===== config.mk =====
export PLATFORM = asap7
export DESIGN_NAME = tgt_seq
export DESIGN_NICKNAME = d
export VERILOG_FILES = /design/src/rtl/tgt_seq.sv
export SDC_FILE = /design/constraint.sdc
export NUM_CORES = 1
export LEC_CHECK = 0
export BUFFER_PORTS_ARGS = -buffer_cell BUFx2_ASAP7_75t_R
export CORE_UTILIZATION = 52
export CORNER = BC
export CTS_CLUSTER_DIAMETER = 5
export DETAILED_ROUTE_END_ITERATION = 8
export GPL_TIMING_DRIVEN = 0
export PLACE_DENSITY = 0.82
export SYNTH_ARGS = -nofsm -noshare
export SYNTH_HDL_FRONTEND = slang
export SYNTH_SLANG_ARGS = --single-unit

===== constraint.sdc =====
# times in ps, capacitances in fF
create_clock -name CLK -period 370 [get_ports CLK]
set_input_delay 74 -clock CLK [delete_from_list [all_inputs] [get_ports CLK]]
set_output_delay 74 -clock CLK [all_outputs]
set_load 2 [all_outputs]

===== src/rtl/tgt_seq.sv =====
// tgt_seq -- PCI target sequencer for two memory-mapped backends.
//
// Watches BAR hits from the PCI core, qualifies the command, inserts the
// configured number of initial wait states and then paces the data phases.
// It drives the core handshake and the per-backend write strobes and read
// output enables.
//
// Ports
//   CLK            in   1  clock, rising edge
//   reset          in   1  asynchronous, active-high
//   base_hit       in   8  one-cycle BAR hit pulse (bit 0 -> backend 0,
//                          bit 2 -> backend 1, other bits ignored)
//   pci_cmd        in  16  one-hot PCI command
//   s_wrdn         in   1  1 = write transaction
//   s_data         in   1  data phase active
//   s_data_vld     in   1  data word transferred this cycle
//   cfg_wait       in   4  initial wait states (0 = none)
//   cfg_burst_max  in   8  data phases before disconnect (0 = unlimited)
//   s_ready        out  1  target ready (transfer state)
//   s_term         out  1  disconnect request
//   s_abort        out  1  target abort
//   be_wr          out  2  per-backend write strobe
//   be_oe          out  2  per-backend read output enable
//   xfer_cnt       out  8  data phases in the current/last transaction
module tgt_seq (
  input  logic        CLK,
  input  logic        reset,
  input  logic [7:0]  base_hit,
  input  logic [15:0] pci_cmd,
  input  logic        s_wrdn,
  input  logic        s_data,
  input  logic        s_data_vld,
  input  logic [3:0]  cfg_wait,
  input  logic [7:0]  cfg_burst_max,
  output logic        s_ready,
  output logic        s_term,
  output logic        s_abort,
  output logic [1:0]  be_wr,
  output logic [1:0]  be_oe,
  output logic [7:0]  xfer_cnt
);

  typedef enum logic [1:0] {IDLE, WAIT, XFER, ABORT} state_t;

  // MR (6), MW (7), MRM (12), MRL (14), MWI (15)
  localparam logic [15:0] CMD_SUPPORTED = 16'hD0C0;

  state_t      state_q, state_d;
  logic        sel_q, sel_d;
  logic        dir_q, dir_d;
  logic [3:0]  wait_q, wait_d;
  logic [7:0]  xfer_cnt_q, xfer_cnt_d;

  logic        hit;
  logic        hit_sel;
  logic        cmd_ok;
  logic [7:0]  burst_last;
  logic        hit_unused;

  // Only BARs 0 and 2 map to backends; the remaining hit bits are dropped.
  assign hit_unused = ^{base_hit[7:3], base_hit[1]};
  assign hit        = base_hit[0] | base_hit[2];
  // Backend 0 wins a simultaneous hit.
  assign hit_sel    = ~base_hit[0];
  // At least one supported bit and no unsupported bit; an all-zero command
  // is treated as unsupported.
  assign cmd_ok     = (|(pci_cmd & CMD_SUPPORTED)) & ~(|(pci_cmd & ~CMD_SUPPORTED));

  always_ff @(posedge CLK or posedge reset) begin
    if (reset) begin
      state_q    <= IDLE;
      sel_q      <= 1'b0;
      dir_q      <= 1'b0;
      wait_q     <= 4'd0;
      xfer_cnt_q <= 8'd0;
    end else begin
      state_q    <= state_d;
      sel_q      <= sel_d;
      dir_q      <= dir_d;
      wait_q     <= wait_d;
      xfer_cnt_q <= xfer_cnt_d;
    end
  end

  always_comb begin
    state_d    = state_q;
    sel_d      = sel_q;
    dir_d      = dir_q;
    wait_d     = wait_q;
    xfer_cnt_d = xfer_cnt_q;

    case (state_q)
      IDLE: begin
        if (hit) begin
          if (cmd_ok) begin
            sel_d      = hit_sel;
            dir_d      = s_wrdn;
            xfer_cnt_d = 8'd0;
            if (cfg_wait != 4'd0) begin
              state_d = WAIT;
              wait_d  = cfg_wait;
            end else begin
              state_d = XFER;
            end
          end else begin
            state_d = ABORT;
          end
        end
      end
      WAIT: begin
        if (!s_data) begin
          state_d = IDLE;
          wait_d  = 4'd0;
        end else begin
          wait_d = wait_q - 4'd1;
          // The counter holds 1 during the last wait cycle.
          if (wait_q <= 4'd1) begin
            state_d = XFER;
            wait_d  = 4'd0;
          end
        end
      end
      XFER: begin
        if (s_data_vld && (xfer_cnt_q != 8'hFF)) begin
          xfer_cnt_d = xfer_cnt_q + 8'd1;
        end
        // xfer_cnt is left holding the final count for software.
        if (!s_data && !s_data_vld) begin
          state_d = IDLE;
        end
      end
      ABORT: begin
        if (!s_data) begin
          state_d = IDLE;
        end
      end
      default: state_d = IDLE;
    endcase
  end

  // Disconnect threshold: asserting one phase early makes the burst end on
  // phase cfg_burst_max. The count is monotonic inside XFER, so s_term stays
  // up until the state is left.
  assign burst_last = cfg_burst_max - 8'd1;

  always_comb begin
    s_ready = (state_q == XFER);
    s_abort = (state_q == ABORT);
    s_term  = (state_q == XFER) && (cfg_burst_max != 8'd0) && (xfer_cnt_q >= burst_last);
    be_wr   = 2'b00;
    be_oe   = 2'b00;
    if ((state_q == XFER) && dir_q && s_data_vld) begin
      be_wr[sel_q] = 1'b1;
    end
    if (((state_q == WAIT) || (state_q == XFER)) && !dir_q && s_data) begin
      be_oe[sel_q] = 1'b1;
    end
  end

  assign xfer_cnt = xfer_cnt_q;

endmodule

==> impl_metrics.py, run 1 <==
metrics = {
    "outcome": {
        "outcome": "completed",
    },
    "routing": {
        "via_count": 1782,
        "route.m4.wl_microns": 50,
        "dr.pass1.iters": 2,
        "drtIter0Drc": 26,
        "ant_nets": 0,
        "m2Wirelength_microns": 137,
        "drc": 0,
        "routed-wl-m3_microns": 199,
        "vias_per_inst": 6.17,
        "finalWirelength_microns": 409,
        "wl_per_cell_microns": 1.42,
    },
    "floorplanning": {
        "ioPinCount": 56,
        "floorplan.die.height_microns": 8.34,
        "floorplan.rows": 23,
        "floorplan.initialDensity_pct": 53.7,
        "core-area_sq_um": 38.9,
        "die_width_microns": 8.34,
        "die_area_sq_um": 69.6,
    },
    "worst_setup_path": {
        "maximum_net_fanout_on_the_critical_path": 7,
        "worstSetupPathType": "in2out",
        "critical_path.endpoint_type": "primary output",
        "worst_setup_path_start_kind": "input port",
        "worst_ep_arrival_time_ps": 275,
        "critical_path_required_ps": 296,
    },
    "synthesis": {
        "synth_area_per_cell_sq_um": 0.118,
        "netlist.top_cell.by_area": "DFFASRHQNx1",
        "synth_area_leaders": "DFFASRHQNx1 29%, AO21x1 5.9%, INVx1 5.4%",
        "post_syn_instances": 177,
        "netlist.area_leader.share_pct": 29.0,
        "yosysWarnings": 1,
        "ys_ff_latch": 16,
        "synth.distinct_cells": 34,
        "syn_area_sq_um": 20.9,
        "seq_area_frac_synth_pct": 29.0,
    },
    "job": {
        "maxCapViolCount": 0,
    },
    "placed_design": {
        "port-buffer-count": 47,
        "detailedPlace.worstSlack_ps": 21.7,
        "place_hpwl_microns": 346,
        "placed_cells_incl_taps": 285,
        "globalplace.congestion": 0.520,
    },
    "sta": {
        "grt_setup_unrepaired": "false",
        "timing.slew.headroom_pct": 70.0,
        "finalHoldViolations": 0,
        "final-max-slew-violation-count": 0,
        "skew_ps": 1.97,
        "setup_violation_total_in_the_final_timing_report": 0,
        "period_utilization_pct": 94.2,
        "finalWorstSetupSlack_ps": 21.4,
        "max_freq_mhz": 2870,
        "worst_pin_slew_ps": 96.0,
        "fin_setup_tns_ps": 0,
        "min_period_ps": 349,
    },
    "pwr": {
        "p_leak_nw": 14.8,
        "vdd_ir_max_mv": 4.34,
        "powerDensity_nw_per_um2": 17200,
        "totalPowerFinal_mw": 0.461,
    },
    "grt": {
        "first_pass_grt_wire_length_microns": 702,
        "number_of_global_route_vias_before_repair": 1774,
        "grt_usage_pct": 7.76,
        "grt-ovfl-total": 0,
        "grt_start_max_net_pins": 17,
    },
    "hold_path": {
        "hold_path.class": "reg2reg",
    },
    "clocking": {
        "postCtsSetupBuffers": 0,
        "clock_sink_count": 16,
        "cts_hold_fix_bufs": 0,
        "clk_root_buffer_cell": "BUFx2",
        "worstSkewPairLatency_ps": 32,
        "max-clock-path-buffers": 2,
        "ctsHtreeMaxLevel": 1,
        "clock_tree_from_tritoncts": "built",
        "cts_buffers": 3,
        "clk_pin_slew_ps": 20,
        "cts_resized": 0,
    },
    "layout": {
        "final_cell_count_no_fill": 289,
        "num-fill-cells": 239,
        "post_route_cells_drive_above_1_share_pct": 41.6,
        "area.growth.synth_to_final_pct": 27.8,
        "number_of_nets_in_the_layout": 285,
        "insertedDiodeCount": 0,
        "final_core_util_pct": 68.7,
    },
}
==> cell usage after synthesis <==
cell	instances
INVx1	26
DFFASRHQNx1	16
AO21x1	14
NAND2x1	13
AND3x1	10
AND2x2	9
OA21x2	9
OR3x1	9
OR4x1	9
BUFx2	7
NOR2x1	6
OA211x2	6
OR2x2	6
OAI21x1	4
AO32x1	3
AOI21x1	3
XNOR2x2	3
AND4x1	2
AOI22x1	2
NOR3x1	2
OA22x2	2
OR4x2	2
OR5x1	2
XOR2x2	2
AND5x1	1
AO221x1	1
AO22x1	1
AOI221x1	1
BUFx3	1
BUFx6f	1
MAJx2	1
OAI22x1	1
OR3x2	1
TIEHIx1	1
==> cell type report <==
cell class              count  area (sq um)  area share, %
well taps                  46          1.34           5.02
inverters                  26          1.14           4.26
multi-input cells         125          12.9           48.3
repair buffers             47          3.43           12.8
clock buffers               4         0.394           1.47
flip-flops and latches     16          6.07           22.7
tie cells                  16         0.700           2.62
plain buffers               9         0.744           2.78
==> sequential cells by signal (all words and copies together), names as in the netlist <==
signal,count
wait_q,4
state_q,2
xfer_cnt,8
sel_q,1
dir_q,1
==> final timing paths <==
check | start | endpoint | slack [ps] | cells past startpoint
hold / removal | wait_q[3]$_DFFE_PP0P_ | wait_q[3]$_DFFE_PP0P_ | 50 | 2
max in group asynchronous | reset | xfer_cnt[7]$_DFFE_PP0P_ | 292 | 2
setup / recovery | cfg_burst_max[0] | s_term | 21 | 9
setup reg to reg | xfer_cnt[0]$_DFFE_PP0P_ | xfer_cnt[6]$_DFFE_PP0P_ | 121 | 8
min in group asynchronous | reset | wait_q[3]$_DFFE_PP0P_ | 60 | 2
hold reg to reg | wait_q[3]$_DFFE_PP0P_ | wait_q[3]$_DFFE_PP0P_ | 50 | 2
==> placed cells by master (no fill, tap or decap) <==
cell	synthesis	routed
AND2x2	9	9
NOR3x1	2	2
OR5x1	2	2
OR3x1	9	9
AND5x1	1	1
OAI21x1	4	4
BUFx8	0	1
XNOR2x2	3	3
AO221x1	1	1
AOI221x1	1	1
OR3x2	1	1
AND4x1	2	2
TIEHIx1	1	16
BUFx6f	1	1
DFFASRHQNx1	16	16
OR4x1	9	9
AO21x1	14	14
OA22x2	2	2
OR4x2	2	2
AO32x1	3	3
AND3x1	10	10
AOI22x1	2	2
XOR2x2	2	2
OA211x2	6	6
NAND2x1	13	13
INVx1	26	26
MAJx2	1	1
BUFx3	1	1
AOI21x1	3	3
BUFx2	7	57
NOR2x1	6	6
AO22x1	1	1
OAI22x1	1	1
OA21x2	9	9
OR2x2	6	6
==> cell families after synthesis <==
logic type,count (synthesis),share of synthesized area [%]
adder cells (fa/ha/maj),1,0.628
flip-flops,16,29.0
other,1,0.209
AND/OR/NAND/NOR,72,32.4
XOR/XNOR,5,3.84
AO/OA/AOI/OAI,47,25.0
buffers and inverters,35,9.00
==> per-layer routing <==
metal  global-route usage, %  share of wire (%)  vias up
M7                         0                  0        -
M6                         0                  0        0
M5                      3.37                5.1        0
M4                      3.33                 12       24
M3                      16.4                 49      116
M2                      14.8                 33      905
M1                         -                  -      737
==> worst max-delay path: stages <==
cell and delay, ps:
BUFx2 18, OR4x2 38, OR3x2 32, AND3x1 15, OA21x2 16, OA22x2 18
OA211x2 24, AO32x1 23, BUFx2 15
==> power by group <==
| part | total, mW | switching, mW | internal, mW |
|---|---|---|---|
| clock | 0.0434 | 0.0203 | 0.0231 |
| combinational | 0.284 | 0.136 | 0.148 |
| sequential | 0.133 | 0.0329 | 0.100 |
| total | 0.461 | 0.189 | 0.271 |
==> metrics by stage <==
stage / instance area, sq um / hold WS, ps
after floorplan: 21.6 / 47.6
after global placement: 26.3 / 50.2
after detailed placement: 26.3 / 50.3
after CTS: 26.7 / 50.4
after global routing: 26.7 / 51.8
final: 26.7 / 50.1
Power figures use the tool's default switching activity.
==> inputs of run 2 (changes only) <==
CAP_MARGIN = 20   (was default)
CORE_UTILIZATION = 27   (was 52)
CTS_BUF_LIST = BUFx8_ASAP7_75t_R   (was default)
PLACE_DENSITY = default   (was 0.82)
==> impl_metrics.py, run 2 (synthesized netlist as in run 1, its figures left out) <==
metrics = {
    "floorplanning": {
        "floorplan.initialDensity_pct": 27.7,
        "floorplan.die.height_microns": 10.8,
        "die_width_microns": 10.8,
        "floorplan.rows": 32,
        "core-area_sq_um": 75.6,
        "die_area_sq_um": 117,
        "ioPinCount": 56,
    },
    "sta": {
        "max_freq_mhz": 2860,
        "min_period_ps": 349,
        "fin_setup_tns_ps": 0,
        "setup_violation_total_in_the_final_timing_report": 0,
        "period_utilization_pct": 94.4,
        "finalWorstSetupSlack_ps": 20.6,
        "finalHoldViolations": 0,
        "final-max-slew-violation-count": 0,
        "grt_setup_unrepaired": "false",
        "skew_ps": 1.01,
        "worst_pin_slew_ps": 103,
        "timing.slew.headroom_pct": 67.9,
    },
    "grt": {
        "first_pass_grt_wire_length_microns": 730,
        "grt_start_max_net_pins": 17,
        "grt-ovfl-total": 0,
        "number_of_global_route_vias_before_repair": 1752,
        "grt_usage_pct": 4.77,
    },
    "worst_setup_path": {
        "cp_slowest_stage_delay_ps": 38,
        "worst_path_most_repeated_cell": "BUFx2",
        "worstSetupPathType": "in2out",
        "worst_ep_arrival_time_ps": 275,
        "regToRegStartpoint": "xfer_cnt[0]$_DFFE_PP0P_",
        "worstPathCellList": "BUFx2, OR4x2, OR3x2, AND3x1, OA21x2, OA22x2, OA211x2, AO32x1, BUFx2",
        "worst_setup_path_start_kind": "input port",
        "timing.critical_path.slowest_stage_cell": "OR4x2",
        "maximum_net_fanout_on_the_critical_path": 7,
        "timing.critical_path.from": "cfg_burst_max[0]",
        "critical_path.endpoint_type": "primary output",
        "critical_path_required_ps": 296,
    },
    "clocking": {
        "worstSkewPairLatency_ps": 33,
        "cts_hold_fix_bufs": 0,
        "max-clock-path-buffers": 2,
        "postCtsSetupBuffers": 0,
        "clock_tree_from_tritoncts": "built",
        "clk_root_buffer_cell": "BUFx8",
        "cts_buffers": 3,
        "ctsHtreeMaxLevel": 1,
        "clk_pin_slew_ps": 10,
        "clock_sink_count": 16,
        "cts_resized": 0,
    },
    "pwr": {
        "p_clk_share_pct": 14.5,
        "vdd_ir_max_mv": 3.08,
        "p_leak_nw": 15.1,
        "portion_of_total_power_attributed_to_combinational_logic_pct": 58.0,
        "powerDensity_nw_per_um2": 17800,
        "power.sequential.fraction_pct": 27.5,
        "switching_power_mw": 0.192,
        "internal_power_mw": 0.298,
        "switching_share_pct": 39.2,
    },
    "placed_design": {
        "place_hpwl_microns": 359,
        "globalplace.congestion": 0.513,
        "detailedPlace.worstSlack_ps": 21.5,
        "port-buffer-count": 47,
        "placed_cells_incl_taps": 303,
    },
    "routing": {
        "finalWirelength_microns": 438,
        "drc": 0,
        "drtIter0Drc": 48,
        "vias_per_inst": 5.91,
        "dr.pass1.iters": 3,
        "wl_per_cell_microns": 1.43,
        "via_count": 1814,
        "ant_nets": 0,
    },
    "layout": {
        "area.growth.synth_to_final_pct": 31.8,
        "layout.cells.most_common": "BUFx2",
        "post_route_cells_drive_above_1_share_pct": 41.6,
        "final_cell_count_no_fill": 307,
        "insertedDiodeCount": 0,
        "number_of_nets_in_the_layout": 285,
        "num-fill-cells": 416,
        "largest_register_ff_count": 8,
        "layout.cells.most_common_list": "54 x BUFx2, 26 x INVx1, 16 x DFFASRHQNx1, 16 x TIEHIx1, 14 x AO21x1",
    },
    "hold_path": {
        "hold_path.class": "reg2reg",
        "holdCritStartpoint": "wait_q[3]$_DFFE_PP0P_",
    },
    "job": {
        "maxCapViolCount": 0,
    },
    "outcome": {
        "outcome": "completed",
    },
}
==> run 2: worst max-delay path: cells and delay by family <==
family | cells | cell delay, ps
compound gates | 4 | 81
buf+inv | 2 | 33
simple gates | 3 | 85
==> run 2: worst paths after layout <==
check	slack, ps	endpoint	cells past startpoint
worst max-delay path	21	s_term	9
worst min-delay path	50	wait_q[3]$_DFFE_PP0P_	2
worst max register to register	123	xfer_cnt[6]$_DFFE_PP0P_	8
worst min register to register	50	wait_q[3]$_DFFE_PP0P_	2
max in group asynchronous	289	xfer_cnt[2]$_DFFE_PP0P_	2
min in group asynchronous	63	wait_q[3]$_DFFE_PP0P_	2
==> run 2: cell type report <==
cell class                 count  area, sq um  area share, %
tie                           16        0.700           2.54
buffer                         9        0.744           2.70
multi-input combinational    125         12.9           46.9
sequential                    16         6.07           22.0
inverter                      26         1.14           4.13
clock buffer                   4        0.700           2.54
timing repair buffer          47         3.43           12.4
tap                           64         1.87           6.77
==> run 2: per-layer routing <==
| metal | wire length [microns] | global-route usage [%] |
|---|---|---|
| M6 | 0 | 0 |
| M5 | 16 | 1.70 |
| M4 | 47 | 2.17 |
| M3 | 190 | 8.65 |
| M7 | 0 | 0 |
| M2 | 183 | 10.9 |
==> run 2: stage by stage <==
| stage | util (%) | hold slack (ps) | instance area (sq um) | total power, mW |
|---|---|---|---|---|
| 2_1_floorplan | - | 47.6 | 21.6 | 0.365 |
| 3_3_place_gp | 35.5 | 49.6 | 26.9 | 0.420 |
| 3_5_place_dp | 35.5 | 50.4 | 26.9 | 0.421 |
| 4_1_cts | 36.5 | 50.7 | 27.6 | 0.492 |
| 5_1_grt | 36.5 | 52.7 | 27.6 | 0.509 |
| 6_report | 36.5 | 50.4 | 27.6 | 0.489 |
==> run 2: power groups by stage <==
stage | combinational, mW | sequential (mW) | clock (mW)
finish | 0.284 | 0.135 | 0.0707
detailed placement | 0.286 | 0.136 | 0
global placement | 0.284 | 0.136 | 0
global route | 0.298 | 0.137 | 0.0737
CTS | 0.286 | 0.134 | 0.0721
floorplan | 0.235 | 0.131 | 0
